### config.mk
export PLATFORM = ihp-sg13g2
export DESIGN_NAME = sync_normalizer_flat
export DESIGN_NICKNAME = d
export VERILOG_FILES = /design/src/rtl/sync_pkg.sv /design/src/rtl/sync_normalizer_if.sv /design/src/rtl/sync_glitch_filter.sv /design/src/rtl/sync_normalizer.sv /design/src/flat_wrapper.sv
export SDC_FILE = /design/constraint.sdc
export NUM_CORES = 1
export LEC_CHECK = 0
export ABC_CLOCK_PERIOD_IN_PS = 3400
export BUFFER_PORTS_ARGS = -buffer_cell sg13g2_buf_2
export CORE_ASPECT_RATIO = 1.4
export CORE_UTILIZATION = 35
export CTS_CLUSTER_SIZE = 4
export DETAILED_ROUTE_END_ITERATION = 12
export HOLD_SLACK_MARGIN = 0.05
export RECOVER_POWER = 50
export SLEW_MARGIN = 10
export SYNTH_ARGS = -nofsm -noshare
export SYNTH_HDL_FRONTEND = slang
export SYNTH_HIERARCHICAL = 1
export SYNTH_SLANG_ARGS = --single-unit
### constraint.sdc
create_clock -name clk_50mhz_in -period 3.4 [get_ports clk_50mhz_in]
set_input_delay 0.68 -clock clk_50mhz_in [delete_from_list [all_inputs] [get_ports clk_50mhz_in]]
set_output_delay 0.68 -clock clk_50mhz_in [all_outputs]
set_load 0.02 [all_outputs]
### src/rtl/sync_pkg.sv
// Shared definitions for the sync normalizer: lock-FSM state encoding, the
// default counter width and a saturating increment helper.
package sync_pkg;

  localparam int CNT_W_DEF = 20;

  localparam logic [1:0] ST_UNLOCKED = 2'd0;
  localparam logic [1:0] ST_ACQUIRE  = 2'd1;
  localparam logic [1:0] ST_LOCKED   = 2'd2;
  localparam logic [1:0] ST_HOLD     = 2'd3;

  typedef enum logic [1:0] {
    UNLOCKED = ST_UNLOCKED,
    ACQUIRE  = ST_ACQUIRE,
    LOCKED   = ST_LOCKED,
    HOLD     = ST_HOLD
  } lock_state_e;

  function automatic logic [31:0] sat_inc(input logic [31:0] v, input logic [31:0] max_v);
    return (v >= max_v) ? max_v : v + 32'd1;
  endfunction

endpackage

### src/rtl/sync_normalizer_if.sv
// Signal bundle between the sync polarity detector side and the timing
// generator side of the sync normalizer.
interface sync_normalizer_if #(
  parameter int CNT_W = 20
);
  logic             sync_in;
  logic             positive_polarity_in;
  logic             sync_out;
  logic             sync_start_out;
  logic [CNT_W-1:0] period_out;
  logic [CNT_W-1:0] width_out;
  logic             locked_out;

  modport master (
    output sync_in, positive_polarity_in,
    input  sync_out, sync_start_out, period_out, width_out, locked_out
  );

  modport slave (
    input  sync_in, positive_polarity_in,
    output sync_out, sync_start_out, period_out, width_out, locked_out
  );
endinterface

### src/rtl/sync_glitch_filter.sv
// Level filter: the output follows the input only after the input has held a
// new level for GLITCH_CYC consecutive cycles; shorter excursions are dropped.
module sync_glitch_filter #(
  parameter int GLITCH_CYC = 3
) (
  input  logic clk_50mhz_in,
  input  logic reset,
  input  logic level_in,
  output logic level_out
);
  localparam int CW = $clog2(GLITCH_CYC + 1);

  logic [CW-1:0] stable_cnt;

  always_ff @(posedge clk_50mhz_in or posedge reset) begin
    if (reset) begin
      level_out  <= 1'b0;
      stable_cnt <= '0;
    end else if (level_in == level_out) begin
      stable_cnt <= '0;
    end else if (stable_cnt == CW'(GLITCH_CYC - 1)) begin
      level_out  <= level_in;
      stable_cnt <= '0;
    end else begin
      stable_cnt <= stable_cnt + CW'(1);
    end
  end
endmodule

### src/rtl/sync_normalizer.sv
// Sync normalizer: polarity-corrects raw sync, measures period/width and runs
// the lock FSM. Optional input glitch filter: SYNC_NORMALIZER_GLITCH_FILTER_EN.
module sync_normalizer
  import sync_pkg::*;
#(
  parameter int CNT_W      = CNT_W_DEF,
  parameter int TOL        = 8,
  parameter int LOCK_COUNT = 16,
`ifdef SYNC_NORMALIZER_GLITCH_FILTER_EN
  parameter int GLITCH_CYC = 3,
`endif
  parameter int MISS_LIMIT = 4
) (
  input logic              clk_50mhz_in,
  input logic              reset,
  sync_normalizer_if.slave bus
);
  localparam logic [31:0] CNT_MAX = (32'd1 << CNT_W) - 32'd1;
  localparam int MC_W = $clog2(LOCK_COUNT + 1);
  localparam int MS_W = $clog2(MISS_LIMIT + 1);

  logic sync_p0, sync_p1, pol_p1;
  logic n_raw, acc, pol_chg;
  logic sync_q, start_q, armed_q, have_edge_q, locked_q;
  logic lead, trail, timeout, new_per, match;
  logic [CNT_W-1:0] pcnt_q, wcnt_q, pcnt_inc, wcnt_inc;
  logic [CNT_W-1:0] period_q, width_q, ref_q, ref_d;
  logic [CNT_W:0]   diff, abs_diff;
  lock_state_e      st_q, st_d;
  logic [MC_W-1:0]  mc_q, mc_d;
  logic [MS_W-1:0]  ms_q, ms_d;

  // Stage p0/p1: two-flop synchronizer for the asynchronous sync input
  always_ff @(posedge clk_50mhz_in or posedge reset) begin
    if (reset) begin
      sync_p0 <= 1'b0;
      sync_p1 <= 1'b0;
      pol_p1  <= 1'b0;
    end else begin
      sync_p0 <= bus.sync_in;
      sync_p1 <= sync_p0;
      pol_p1  <= bus.positive_polarity_in;
    end
  end

  assign n_raw   = sync_p1 ^ ~bus.positive_polarity_in;
  assign pol_chg = bus.positive_polarity_in ^ pol_p1;

`ifdef SYNC_NORMALIZER_GLITCH_FILTER_EN
  sync_glitch_filter #(.GLITCH_CYC(GLITCH_CYC)) u_glitch_filter (
    .clk_50mhz_in (clk_50mhz_in),
    .reset        (reset),
    .level_in     (n_raw),
    .level_out    (acc)
  );
`else
  assign acc = n_raw;
`endif

  assign lead     = ~pol_chg & armed_q & acc & ~sync_q;
  assign trail    = ~pol_chg & armed_q & ~acc & sync_q;
  assign timeout  = ~pol_chg & ~lead & (pcnt_q == CNT_MAX[CNT_W-1:0]);
  assign new_per  = lead & have_edge_q;
  assign pcnt_inc = CNT_W'(sat_inc(32'(pcnt_q), CNT_MAX));
  assign wcnt_inc = CNT_W'(sat_inc(32'(wcnt_q), CNT_MAX));
  assign diff     = {1'b0, pcnt_inc} - {1'b0, ref_q};
  assign abs_diff = diff[CNT_W] ? (~diff + (CNT_W+1)'(1)) : diff;
  assign match    = abs_diff <= (CNT_W+1)'(TOL);

  // Stage p2: accepted level, edge strobes and period/width measurement.
  // After a polarity flip nothing is accepted until the level reads idle,
  // so the inverted level never produces a leading edge of its own.
  always_ff @(posedge clk_50mhz_in or posedge reset) begin
    if (reset) begin
      sync_q      <= 1'b0;
      start_q     <= 1'b0;
      armed_q     <= 1'b0;
      have_edge_q <= 1'b0;
      pcnt_q      <= '0;
      wcnt_q      <= '0;
      period_q    <= '0;
      width_q     <= '0;
    end else if (pol_chg) begin
      sync_q      <= 1'b0;
      start_q     <= 1'b0;
      armed_q     <= 1'b0;
      have_edge_q <= 1'b0;
      pcnt_q      <= '0;
      wcnt_q      <= '0;
    end else begin
      if (!armed_q && !acc && !n_raw) armed_q <= 1'b1;
      sync_q  <= armed_q & acc;
      start_q <= lead;
      if (lead) begin
        pcnt_q      <= '0;
        wcnt_q      <= '0;
        have_edge_q <= 1'b1;
        if (have_edge_q) period_q <= pcnt_inc;
      end else begin
        pcnt_q <= pcnt_inc;
        if (timeout) have_edge_q <= 1'b0;
        if (armed_q && acc) wcnt_q <= wcnt_inc;
      end
      if (trail) width_q <= wcnt_inc;
    end
  end

  // Lock FSM. The reference period only follows periods that were trusted, so
  // a run of identical off-frequency lines keeps counting as misses in HOLD.
  always_comb begin
    st_d  = st_q;
    mc_d  = mc_q;
    ms_d  = ms_q;
    ref_d = ref_q;
    if (pol_chg || timeout) begin
      st_d = UNLOCKED;
    end else if (new_per) begin
      case (st_q)
        UNLOCKED: begin
          st_d  = ACQUIRE;
          mc_d  = '0;
          ref_d = pcnt_inc;
        end
        ACQUIRE: begin
          ref_d = pcnt_inc;
          if (!match)                                  mc_d = '0;
          else if (mc_q + MC_W'(1) == MC_W'(LOCK_COUNT - 1)) st_d = LOCKED;
          else                                         mc_d = mc_q + MC_W'(1);
        end
        LOCKED: begin
          if (match) begin
            ref_d = pcnt_inc;
          end else begin
            st_d = HOLD;
            ms_d = MS_W'(1);
          end
        end
        HOLD: begin
          if (match) begin
            st_d  = LOCKED;
            ms_d  = '0;
            ref_d = pcnt_inc;
          end else if (ms_q == MS_W'(MISS_LIMIT - 1)) begin
            st_d = UNLOCKED;
          end else begin
            ms_d = ms_q + MS_W'(1);
          end
        end
      endcase
    end
  end

  always_ff @(posedge clk_50mhz_in or posedge reset) begin
    if (reset) begin
      st_q     <= UNLOCKED;
      mc_q     <= '0;
      ms_q     <= '0;
      ref_q    <= '0;
      locked_q <= 1'b0;
    end else begin
      st_q     <= st_d;
      mc_q     <= mc_d;
      ms_q     <= ms_d;
      ref_q    <= ref_d;
      locked_q <= (st_d == LOCKED) || (st_d == HOLD);
    end
  end

  assign bus.sync_out       = sync_q;
  assign bus.sync_start_out = start_q;
  assign bus.period_out     = period_q;
  assign bus.width_out      = width_q;
  assign bus.locked_out     = locked_q;

endmodule
### src/flat_wrapper.sv
// flat-port wrapper written by rule: the top's interface ports become plain ports
module sync_normalizer_flat import sync_pkg::*;
#(
  parameter int CNT_W      = CNT_W_DEF,
  parameter int TOL        = 8,
  parameter int LOCK_COUNT = 16,

  parameter int MISS_LIMIT = 4
)
  (clk_50mhz_in, reset, bus_sync_in, bus_positive_polarity_in, bus_sync_out, bus_sync_start_out, bus_period_out, bus_width_out, bus_locked_out);
  sync_normalizer_if #(.CNT_W(CNT_W)) bus_i ();
  input logic clk_50mhz_in;
  input logic reset;
  input wire logic [$bits(bus_i.sync_in)-1:0] bus_sync_in;
  input wire logic [$bits(bus_i.positive_polarity_in)-1:0] bus_positive_polarity_in;
  output wire logic [$bits(bus_i.sync_out)-1:0] bus_sync_out;
  output wire logic [$bits(bus_i.sync_start_out)-1:0] bus_sync_start_out;
  output wire logic [$bits(bus_i.period_out)-1:0] bus_period_out;
  output wire logic [$bits(bus_i.width_out)-1:0] bus_width_out;
  output wire logic [$bits(bus_i.locked_out)-1:0] bus_locked_out;
  assign bus_i.sync_in = bus_sync_in;
  assign bus_i.positive_polarity_in = bus_positive_polarity_in;
  assign bus_sync_out = bus_i.sync_out;
  assign bus_sync_start_out = bus_i.sync_start_out;
  assign bus_period_out = bus_i.period_out;
  assign bus_width_out = bus_i.width_out;
  assign bus_locked_out = bus_i.locked_out;
  sync_normalizer #(.CNT_W(CNT_W), .TOL(TOL), .LOCK_COUNT(LOCK_COUNT), .MISS_LIMIT(MISS_LIMIT)) u_core (.clk_50mhz_in(clk_50mhz_in), .reset(reset), .bus(bus_i));
endmodule
* Word level (Yosys, flattened, before mapping)
Cells that the tools add are included.
** Cells by class
- Add/sub/neg operators :: 6
- Reduce and logical (&&, ||, !) cells :: 20
- Bitwise logic cells :: 18
- Equal/unequal tests :: 12
- Muxes and demuxes :: 32
- $lt $le $gt $ge :: 3
** Operators by type and width (count)
- 2-to-1 mux 20 bit :: 8
- adder 20 x 1 -> 20 bit, second input constant :: 2
- >= comparator 20 bit, second input constant :: 2
- case mux 20 bit (2 select lines) :: 1
- adder 21 x 1 -> 21 bit, second input constant :: 1
- less-or-equal comparator 21 x 4 -> 1 bit, second input constant :: 1
- 2-to-1 mux 21 bit :: 1
- NOT 21 bit :: 1
- subtractor 20 x 20 -> 21 bit :: 1
- equality test 20 bit, second input constant :: 1
- 2-to-1 mux 2 bit :: 7
- 2-to-1 mux 5 bit :: 2
- case mux 5 bit (2 select lines) :: 1
- AND 1 bit :: 9
- 2-to-1 mux 3 bit :: 3
- equality test 2 bit, second input constant :: 4
- case mux 2 bit (4 select lines) :: 1
- 2-to-1 mux 1 bit :: 7
- NOT 1 bit :: 6
- case mux 3 bit (2 select lines) :: 1
- AND reduction 3 bit :: 2
- nonzero test 2 bit :: 3
- nonzero test 3 bit :: 2
- adder 5 x 1 -> 5 bit, second input constant :: 1
- other kinds (17) :: 23
** Word-level totals
- Output and inout bits :: 43
- Input port bits :: 4
- Logic and storage cells :: 107
- Flip-flop bits (word level) :: 118

* Logic depth before layout (Yosys ltp)
Gate-level depths: netlist (run 1).
- Word-level depth :: 13
- Gate-level depth with buffers :: 28
- Mapped depth without buffers :: 18

* Least setup slack after synthesis (run 1)
Ideal clock, no wire load.
- Path type :: reg-to-reg
- Start point :: reg u_core.pcnt_q[2]
- End point :: reg u_core.ref_q[5]
- Path buffers :: 8
- Period minus slack after synthesis :: 3311 ps
- Data required time :: 3278 ps
- Arrival :: 3188 ps
- Setup slack :: 89 ps
- Stages on the path, launching flop included :: 26
- Library setup time :: 122 ps
- Cell sequence :: dfrbpq_1 > buf_8 > nand4_1 > buf_2 > or4_1 > buf_2 > nor2_2 > buf_2 > nor3_1 > a221oi_1 > buf_2 > o21ai_1 > a221oi_1 > nor3_2 > a221oi_1 > nor4_1 > nor4_2 > buf_8 > a221oi_1 > a221oi_1 > or2_1 > nand4_1 > buf_4 > a21oi_2 > buf_8 > mux2_1
** Between the ends
- Word-level cells in the longest chain between the ends :: 9
- Elaborated cells on any way between the ends :: 16
- Those cells by class :: add/sub (3); order compare (2); eq/ne (2); mux (4); bitwise (3); reduce/logical (2)
** RTL lines
- start: declaration :: line sync_normalizer.sv:26 : logic [CNT_W-1:0] pcnt_q, wcnt_q, pcnt_inc, wcnt_inc;
- start signal: assignment :: line sync_normalizer.sv:100 : pcnt_q <= pcnt_inc;
- adder 20 x 1 -> 20 bit or >= comparator 20 bit (tied branches) :: line sync_pkg.sv:20 : return (v >= max_v) ? max_v : v + 32'd1;
- 2-to-1 mux 20 bit :: line sync_pkg.sv:20
- subtractor 20 x 20 -> 21 bit :: line sync_normalizer.sv:66 : assign diff = {1'b0, pcnt_inc} - {1'b0, ref_q};
- NOT 21 bit :: line sync_normalizer.sv:67 : assign abs_diff = diff[CNT_W] ? (~diff + (CNT_W+1)'(1)) : diff;
- adder 21 x 1 -> 21 bit :: line sync_normalizer.sv:67
- 2-to-1 mux 21 bit :: line sync_normalizer.sv:67
- less-or-equal comparator 21 x 4 -> 1 bit :: line sync_normalizer.sv:68 : assign match = abs_diff <= (CNT_W+1)'(TOL);
- inequality test 2 x 1 -> 1 bit (no source line)
- AND reduction 3 bit (no source line)
- end signal: assignment :: line sync_normalizer.sv:164 : ref_q <= ref_d;
- end: declaration :: line sync_normalizer.sv:27 : logic [CNT_W-1:0] period_q, width_q, ref_q, ref_d;
Several ways; a longest one is shown, not always the timed one. The select of a mux whose other input is x is not followed.
A chain may end at the register's enable or synchronous reset.

* Worst setup path in the final report (run 1)
- Start point :: reg u_core.pcnt_q[1]
- End point :: reg u_core.ref_q[19]
The elaborated chain is that of the path after synthesis.

==> metrics.cfg, run 1 <==
[sta]
max_freq_mhz=280.8
finalSetupViolCount=26
hold_viol_final=0
worst_pin_slew_ns=0.3646
hold_ws_ns=0.1918
rsz0062_at_grt=yes
drv_slew=0
fin_skew_ns=0.01423
fin_ws_ns=-0.1608
min_period_over_period=1.047
slew_headroom=0.8546
setup_tns_ns=-3.438
drv_fanout=1
min_period_ns=3.561

[floorplanning]
std_cell_rows=63
die_h_um=274.8
core_area_sq_mm=0.04069
start_util=0.3534
num_tap_cells=0
ios=47
die-area_sq_mm=0.05670
die_x_um=206.3

[synth]
ys_seq_elements=117
ys_warn_count=4
synth.mux.area_fraction=0.04290
netlist.area_leader.share=0.3986
synth_area_leaders=dfrbpq_1 40%, o21ai_1 7.4%, a21oi_1 5.0%, mux2_1 4.3%, xnor2_1 4.1%
syn_area_per_cell_sq_um=14.47
ys_types=34
yosys.area_share.simple=0.2349
synth_compound_area_frac=0.1779
post-synth-top-area-cell=dfrbpq_1
synth_comb_area_leader=simple AND/OR/NAND/NOR gates
synth-xor-area-share=0.05854
synthCells=994
synth_fp_nets=998
seq_area_frac_synth=0.3986
synth_area_sq_mm=0.01438

[routing]
wl_per_cell_um=24.75
vias=7873
top_layer_used=Metal5
avgViaCountPerCell=6.329
drt-metal2-wl_um=16930
dr_wl_metal3_um=11780
dr.pass1.iters=5
ant_nets=0
drc=0
drt_iter0_drc=588
routed_wirelength_um=30800
dr_wl_metal4_um=2056

[cts]
htree_levels=5
cts_buffers=49
clockBufferDepth=3
clk_pin_slew_ns=0.02
cts.sinks=117
clkLatencyLatePin_ns=0.38
hold_buffers=0
cts_root_buffer=buf_8
cts_tree=done

[critical_path]
rrSetupSlack_ns=-0.16
worst_setup_path_end_kind=flip-flop
cp_data_arrival_time_ns=3.81
required_ns=3.65
path_max_fanout=6
path_class=flip-flop to flip-flop
crit_path_start_kind=flip-flop

[global_route]
gr-total-overflow=0
grt_pass1_vias=7655
grt_max_degree=17
track_usage=0.07404
grt_pass1_wl_um=49570
antenna_found_initial=0

[cells_and_area]
design_area_sq_mm=0.01749
fill_cells=2507
layout.nets=1239
layout.cells.non_filler=1244
antennaDiodeCount=0
final_layout_size_suffix_gt1_frac=0.1053
area_growth_pct=21.59

[placed_design]
port_buffers=46
gp_congestion=0.4711
dpl_cell_area_sq_mm=0.01557
placed_cells=1163
hpwl_um=23460

[pwr]
p_per_area_mw_per_mm2=260.9
vdd.ir_drop.worst_uv=5581
leakage_uw=1.550
power_uw=4561

[status]
status=finished, violations left
failed_checks=fanout limit, setup timing

[run]
cap_violations=0

[min_path]
hp-class=flip-flop to flip-flop

## area by class of cell
type,count,area [sq um],share of cell area
Clock buffer,49,1504,0.08602
Clock inverter,11,59.88,0.003424
Inverter,70,381.0,0.02179
Multi-Input combinational cell,713,7481,0.4278
Sequential cell,117,5741,0.3283
Timing Repair Buffer,284,2319,0.1326
## where the power goes
| group | switching [uW] | internal (uW) |
|---|---|---|
| sequential | 30.4 | 1940 |
| combinational | 347 | 269 |
| clock | 567 | 1400 |
| total | 944 | 3620 |
## path summary, 6_finish.rpt
| kind | startpoint | end | cells after the start |
|---|---|---|---|
| min reg2reg | u_core/sync_p0 | u_core/sync_p1 | 0 |
| max reg2reg | u_core/pcnt_q[1] | u_core/ref_q[19] | 22 |
| min | u_core/sync_p0 | u_core/sync_p1 | 0 |
| max | u_core/pcnt_q[1] | u_core/ref_q[19] | 22 |
| max in group asynchronous | reset | u_core/bus.period_out[1] | 6 |
| min in group asynchronous | reset | u_core/bus.sync_start_out | 2 |
## per-layer routing
layer	track usage	up-vias
Metal3	0.1017	288
Metal5	0	-
Metal1	-	4002
Metal2	0.1979	3573
Metal4	0.006426	10
## kinds of logic (layout without fill, tap and decap cells)
group	Yosys count	count (layout)
AOI/OAI and AO/OA	257	257
muxes	34	34
xor gates and xnor gates	58	58
DFF	117	117
buffers and inverters	164	414
and+or+nand+nor	364	364
## what timing repair did
item	CTS	global route
pin swaps	17	42
cloned	0	0
gates resized for setup	11	28
setup buffers	9	13
setup endpoints to repair	30	30
## Yosys cell counts, drive strengths merged
cell and n:
nor4 19, dfrbpq 117, a221oi 23, a21oi 82, and3 9, a22oi 18
nand2 84, a21o 16, nand3b 10, xor2 17, buf 94, o21ai 118
or3 7, nand4 18, xnor2 41, nand3 28, nand2b 17, or2 10
inv 70, nor3 29, nor2b 17, mux2 34, or4 6, nor2 65
and4 6, and2 39
## sequential cells by signal, summed over array words and instances (netlist names), 3 cells and up
name	flops
u_core/pcnt_q	20
u_core/ref_q	20
u_core/bus.period_out	20
u_core/ms_q	3
u_core/wcnt_q	20
u_core/mc_q	5
u_core/bus.width_out	20
## critical path, stage by stage (launching register included)
cell      delay [ns]
dfrbpq_2        0.19
nand4_1         0.11
buf_2           0.12
or4_1           0.26
nor2_2          0.12
nor3_2          0.05
a221oi_1        0.26
o21ai_1         0.18
a221oi_1        0.26
nor3_2          0.09
a221oi_1        0.28
nor4_2          0.09
nor4_2          0.21
buf_2           0.15
nand2_2         0.07
a21oi_2         0.06
a22oi_1         0.08
nor4_2          0.16
nand4_1         0.22
a21oi_2         0.12
buf_8           0.11
buf_8           0.09
mux2_1          0.15
## per-stage QoR
step                      setup WS, ns    util
after global placement        -0.09570  0.3825
after CTS                     -0.01105  0.4246
after floorplan                0.08911       -
after global routing           -0.4186  0.4297
final                          -0.1608  0.4297
after detailed placement       -0.1842  0.3825
## cells in the final DEF (no fill, tap or decap), drive strengths merged, types with 7 or more instances in the layout
cell,instances
a21o,16
a21oi,82
a221oi,23
a22oi,18
and2,39
and3,9
buf,333
dfrbpq,117
inv,81
mux2,34
nand2,84
nand2b,17
nand3,28
nand3b,10
nand4,18
nor2,65
nor2b,17
nor3,29
nor4,19
o21ai,118
or2,10
or3,7
xnor2,41
xor2,17
No activity file was read; power rests on OpenSTA's default activity.
==> run 2, diff against run 1 <==
- ABC_AREA: default -> 1
==> metrics.cfg, run 2 <==
[synth]
seq_area_frac_synth=0.4848
synth_comb_area_leader=simple AND/OR/NAND/NOR gates
synth_fp_nets=849
syn_area_per_cell_sq_um=13.99
synthCells=845
netlist.area_leader.share=0.4848
ys_seq_elements=117
yosys.area_share.simple=0.2951
yosysMostFrequentCell=nand2_1
synth_compound_area_frac=0.09454
post-synth-top-area-cell=dfrbpq_1
synth.mux.area_fraction=0.02762
ys_types=28
synth.top_cells.by_count=166 x nand2_1, 135 x nor2_1, 117 x dfrbpq_1
synth_area_leaders=dfrbpq_1 48%, nand2_1 10%, nor2_1 8.3%, o21ai_1 5.9%, inv_1 4.8%
synth_ff_type=dfrbpq_1
synth-xor-area-share=0.02824
ys_warn_count=4
synth_area_sq_mm=0.01182

[floorplanning]
num_tap_cells=0
die-area_sq_mm=0.04805
std_cell_rows=57
start_util=0.3539
die_x_um=190.3
ios=47
die_h_um=252.5
core_area_sq_mm=0.03340

[sta]
drv_slew=0
min_period_over_period=1.180
min_period_ns=4.012
drv_fanout=1
worst_pin_slew_ns=0.3806
fin_ws_ns=-0.6123
fin_skew_ns=0.007228
hold_viol_final=0
setup_tns_ns=-16.74
hold_ws_ns=0.2009
max_freq_mhz=249.2
slew_headroom=0.8482
rsz0062_at_grt=yes
finalSetupViolCount=30

[global_route]
gr-total-overflow=0
track_usage=0.06452
antenna_found_initial=0
grt_max_degree=17
grt_pass1_vias=6005
grt_pass1_wl_um=36920

[min_path]
hp-class=flip-flop to flip-flop

[critical_path]
cp_top_family=simple AND/OR/NAND/NOR gates
path_class=flip-flop to flip-flop
crit_slowest_cell=dfrbpq_2
path_max_fanout=5
cp_data_arrival_time_ns=4.25
worst-path-buf-inv=19
worst_setup_path_end_kind=flip-flop
crit_path_start_kind=flip-flop
max_stage_delay_ns=0.19
crit_top_cell=buf_1
required_ns=3.64

[cts]
clockBufferDepth=3
cts_buffers=49
clk_pin_slew_ns=0.02
htree_levels=5
hold_buffers=0
cts.sinks=117
cts_tree=done
cts_root_buffer=buf_8
clkLatencyLatePin_ns=0.36

[placed_design]
port_buffers=46
gp_congestion=0.4741
hpwl_um=16960

[pwr]
leakage_uw=1.201
vdd.ir_drop.worst_uv=11170
p_per_area_mw_per_mm2=325.1

[routing]
dr.pass1.iters=5
vias=6325
wl_per_cell_um=19.32
routed_wirelength_um=23020
dr_wl_metal3_um=7559
ant_nets=0
dr_wl_metal4_um=887
top_layer_used=Metal4
drt-metal2-wl_um=14570
avgViaCountPerCell=5.311
drc=0
drt_iter0_drc=353

[status]
failed_checks=fanout limit, setup timing
status=finished, violations left

[run]
cap_violations=0

[cells_and_area]
antennaDiodeCount=0
layout_common_cells=279 x buf_1, 156 x nand2_1, 134 x nor2_1
area_growth_pct=33.15
layout.nets=1186
final_layout_size_suffix_gt1_frac=0.1092
final_common_cell=buf_1

[run 2: cell count changes in the layout (fill, tap and decap cells not counted), sizes merged, moves of 18 or more]
cell / before / now
nor3: 29 / 9
inv: 81 / 117
nor2: 65 / 142
buf: 333 / 361
nand3: 28 / 48
a21oi: 82 / 40
o21ai: 118 / 77
a221oi: 23 / 0
xnor2: 41 / 19
nand2: 84 / 181
and2: 39 / 5
a22oi: 18 / 0
[run 2: report_power, final]
part / internal [uW] / switching [uW]
logic: 430 / 576
registers: 2090 / 62.7
clock network: 1400 / 554
[run 2: kinds of logic (layout without fill, tap and decap cells)]
group,Yosys count,after routing
multiplexers,18,18
buffers and inverters,132,478
AND/OR/NAND/NOR,434,434
XOR/XNOR,23,23
flip-flops,117,117
AO/OA/AOI/OAI,121,121
[run 2: layout make-up]
class	count	area (sq um)
sequential	117	5734
clock inverter	11	59.88
inverter	106	582.4
timing repair buffer	312	2526
multi-input combinational	596	5336
clock buffer	49	1504
fill	1996	17660
[run 2: path summary, 6_finish.rpt]
path                                       start                  endpoint  slack (ns)  depth (start not counted)
worst max register to register  u_core/pcnt_q[1]            u_core/mc_q[0]       -0.61                         46
max in group asynchronous                  reset            u_core/mc_q[4]        1.95                          5
worst max-delay path            u_core/pcnt_q[1]            u_core/mc_q[0]       -0.61                         46
min in group asynchronous                  reset  u_core/bus.period_out[6]        0.78                          3
worst min register to register    u_core/sync_p0            u_core/sync_p1        0.20                          0
worst min-delay path              u_core/sync_p0            u_core/sync_p1        0.20                          0
[run 2: metal layers]
layer,vias to the layer above,global-route usage
Metal3,144,0.07501
Metal5,-,0
Metal1,3468,-
Metal4,0,0.001544
Metal2,2713,0.1943
[run 2: stage by stage]
| stage | total power (uW) | worst slack (ns) | instance area [sq um] | util | cells |
|---|---|---|---|---|---|
| CTS | 5116 | -0.5463 | 15710 | 0.4703 | 1180 |
| finish | 5118 | -0.6123 | 15740 | 0.4712 | 1191 |
| global route | 5340 | -1.051 | 15740 | 0.4712 | 1191 |
| detailed placement | 3104 | -0.5228 | 13630 | 0.4081 | 1070 |
| global placement | 3087 | -0.4050 | 13630 | 0.4081 | 1070 |
| floorplan | 2738 | -0.1841 | 11830 | - | 845 |
[run 2: repair_timing]
item                                   in CTS  in global routing
pin swaps                                  13                 10
setup endpoints to repair                  30                 43
resized for setup                          13                 20
endpoints found under the hold margin       0                  0
setup buffers                              51                 15
==> run 3, diff against run 2 <==
- CELL_PAD_IN_SITES_DETAIL_PLACEMENT: default -> 1
- CELL_PAD_IN_SITES_GLOBAL_PLACEMENT: default -> 1
- PLACE_DENSITY_LB_ADDON: default -> 0.1
==> metrics.cfg, run 3 (synthesis gave the netlist of run 2 again) <==
[status]
status=finished, violations left
failed_checks=fanout limit, setup timing

[cts]
cts_tree=done
clkLatencyLatePin_ns=0.37
cts.sinks=117
clk_pin_slew_ns=0.02
htree_levels=5
clockBufferDepth=3
cts_root_buffer=buf_8
hold_buffers=0
cts_buffers=49

[cells_and_area]
final_layout_size_suffix_gt1_frac=0.1388
design_area_sq_mm=0.01602
layout.nets=1198
area_growth_pct=35.50
final_common_cell=buf_1
final-seq-area_sq_mm=0.005732
layout_common_cells=283 x buf_1, 133 x nor2_1, 132 x nand2_1
antennaDiodeCount=0
final_util=0.4796
fill_cells=2422
multiInputGateArea_sq_mm=0.005447

[floorplanning]
num_tap_cells=0
die_x_um=190.3
die-area_sq_mm=0.04805
std_cell_rows=57
core_area_sq_mm=0.03340
ios=47
die_h_um=252.5
start_util=0.3539

[sta]
rsz0062_at_grt=yes
worst_pin_slew_ns=0.3896
min_period_ns=4.226
drv_fanout=1
hold_viol_final=0
max_freq_mhz=236.6
finalSetupViolCount=30
min_period_over_period=1.243
hold_ws_ns=0.1949
drv_slew=0
fin_ws_ns=-0.8264
slew_headroom=0.8446
fin_skew_ns=0.009032

[critical_path]
max_stage_delay_ns=0.19
worstSetupEndpoint=u_core/mc_q[2]
worst-path-buf-inv=8
path_max_fanout=8
path_class=flip-flop to flip-flop
crit_top_cell=nand2_1
cp_num_cells=43
rrSetupSlack_ns=-0.83
cp_data_arrival_time_ns=4.47
r2r-end=u_core/mc_q[2]
crit_path_start_kind=flip-flop
worstReg2RegStart=u_core/pcnt_q[2]
required_ns=3.64
cp_top_family=simple AND/OR/NAND/NOR gates
reg2regPathDepth=43
worst_setup_path_end_kind=flip-flop
crit_slowest_cell=nand4_1
crit_start=u_core/pcnt_q[2]

[global_route]
grt_max_degree=17
gr-total-overflow=0
grt_pass1_vias=6828
track_usage=0.07666
grt_pass1_wl_um=44040
antenna_found_initial=0

[placed_design]
gp_congestion=0.4961
port_buffers=46
dpl_cell_area_sq_mm=0.01359
hpwl_um=20260

[pwr]
power_uw=5185
p_per_area_mw_per_mm2=323.7
leakage_uw=1.061
vdd.ir_drop.worst_uv=9034

[routing]
ant_nets=0
avgViaCountPerCell=5.373
vias=6464
routed_wirelength_um=27200
wl_per_cell_um=22.61
drt_iter0_drc=237
drc=0
dr.pass1.iters=4

[min_path]
hp-class=flip-flop to flip-flop

[run]
cap_violations=0

run 3: worst min-delay path by stage:
stage | start | to | depth (start not counted)
2_1_floorplan | u_core/sync_p0 | u_core/sync_p1 | 0
3_3_place_gp | u_core/sync_p0 | u_core/sync_p1 | 0
3_5_place_dp | u_core/sync_p0 | u_core/sync_p1 | 0
4_1_cts | u_core/sync_p0 | u_core/sync_p1 | 0
5_1_grt | u_core/sync_p0 | u_core/sync_p1 | 0
6_report | u_core/sync_p0 | u_core/sync_p1 | 0
run 3: per-layer routing:
metal / wire (um) / GRT usage / vias to the layer above
Metal4: 509 / 0.0004541 / 0
Metal2: 17450 / 0.2264 / 2909
Metal1: - / - / 3489
Metal5: 0 / 0 / -
Metal3: 9238 / 0.09368 / 66
run 3: worst register-to-register path, delay by kind of cell, from the launching register on:
family / cells / stage delay (ns)
DFF: 1 / 0.18
buffers and inverters: 8 / 0.72
and+or+nand+nor: 33 / 3.00
AOI/OAI and AO/OA: 2 / 0.20
run 3: cell type report:
class                      count  share of cell area
clock buffer                  49             0.09390
clock inverter                11            0.003738
inverter                     106             0.03658
multi-input combinational    596              0.3400
sequential                   117              0.3578
timing repair buffer         324              0.1680
run 3: per-stage QoR:
stage | instances | setup TNS (ns) | setup WS, ns
floorplan | 845 | -4.597 | -0.1841
global placement | 1069 | -14.60 | -0.5162
detailed placement | 1069 | -20.25 | -0.7812
CTS | 1200 | -19.12 | -0.6779
global route | 1203 | -37.01 | -1.299
finish | 1203 | -23.26 | -0.8264
run 3: repair_timing:
| item | CTS | global route |
|---|---|---|
| setup endpoints to repair | 30 | 66 |
| setup buffers | 78 | 8 |
| pin swaps | 28 | 33 |
| gates resized for setup | 43 | 27 |
run 3: power breakdown:
group / switching [uW] / internal [uW] / total [uW]
Clock: 565 / 1400 / 1970
Combinational: 612 / 450 / 1060
Sequential: 61.9 / 2090 / 2160
Total: 1240 / 3940 / 5190
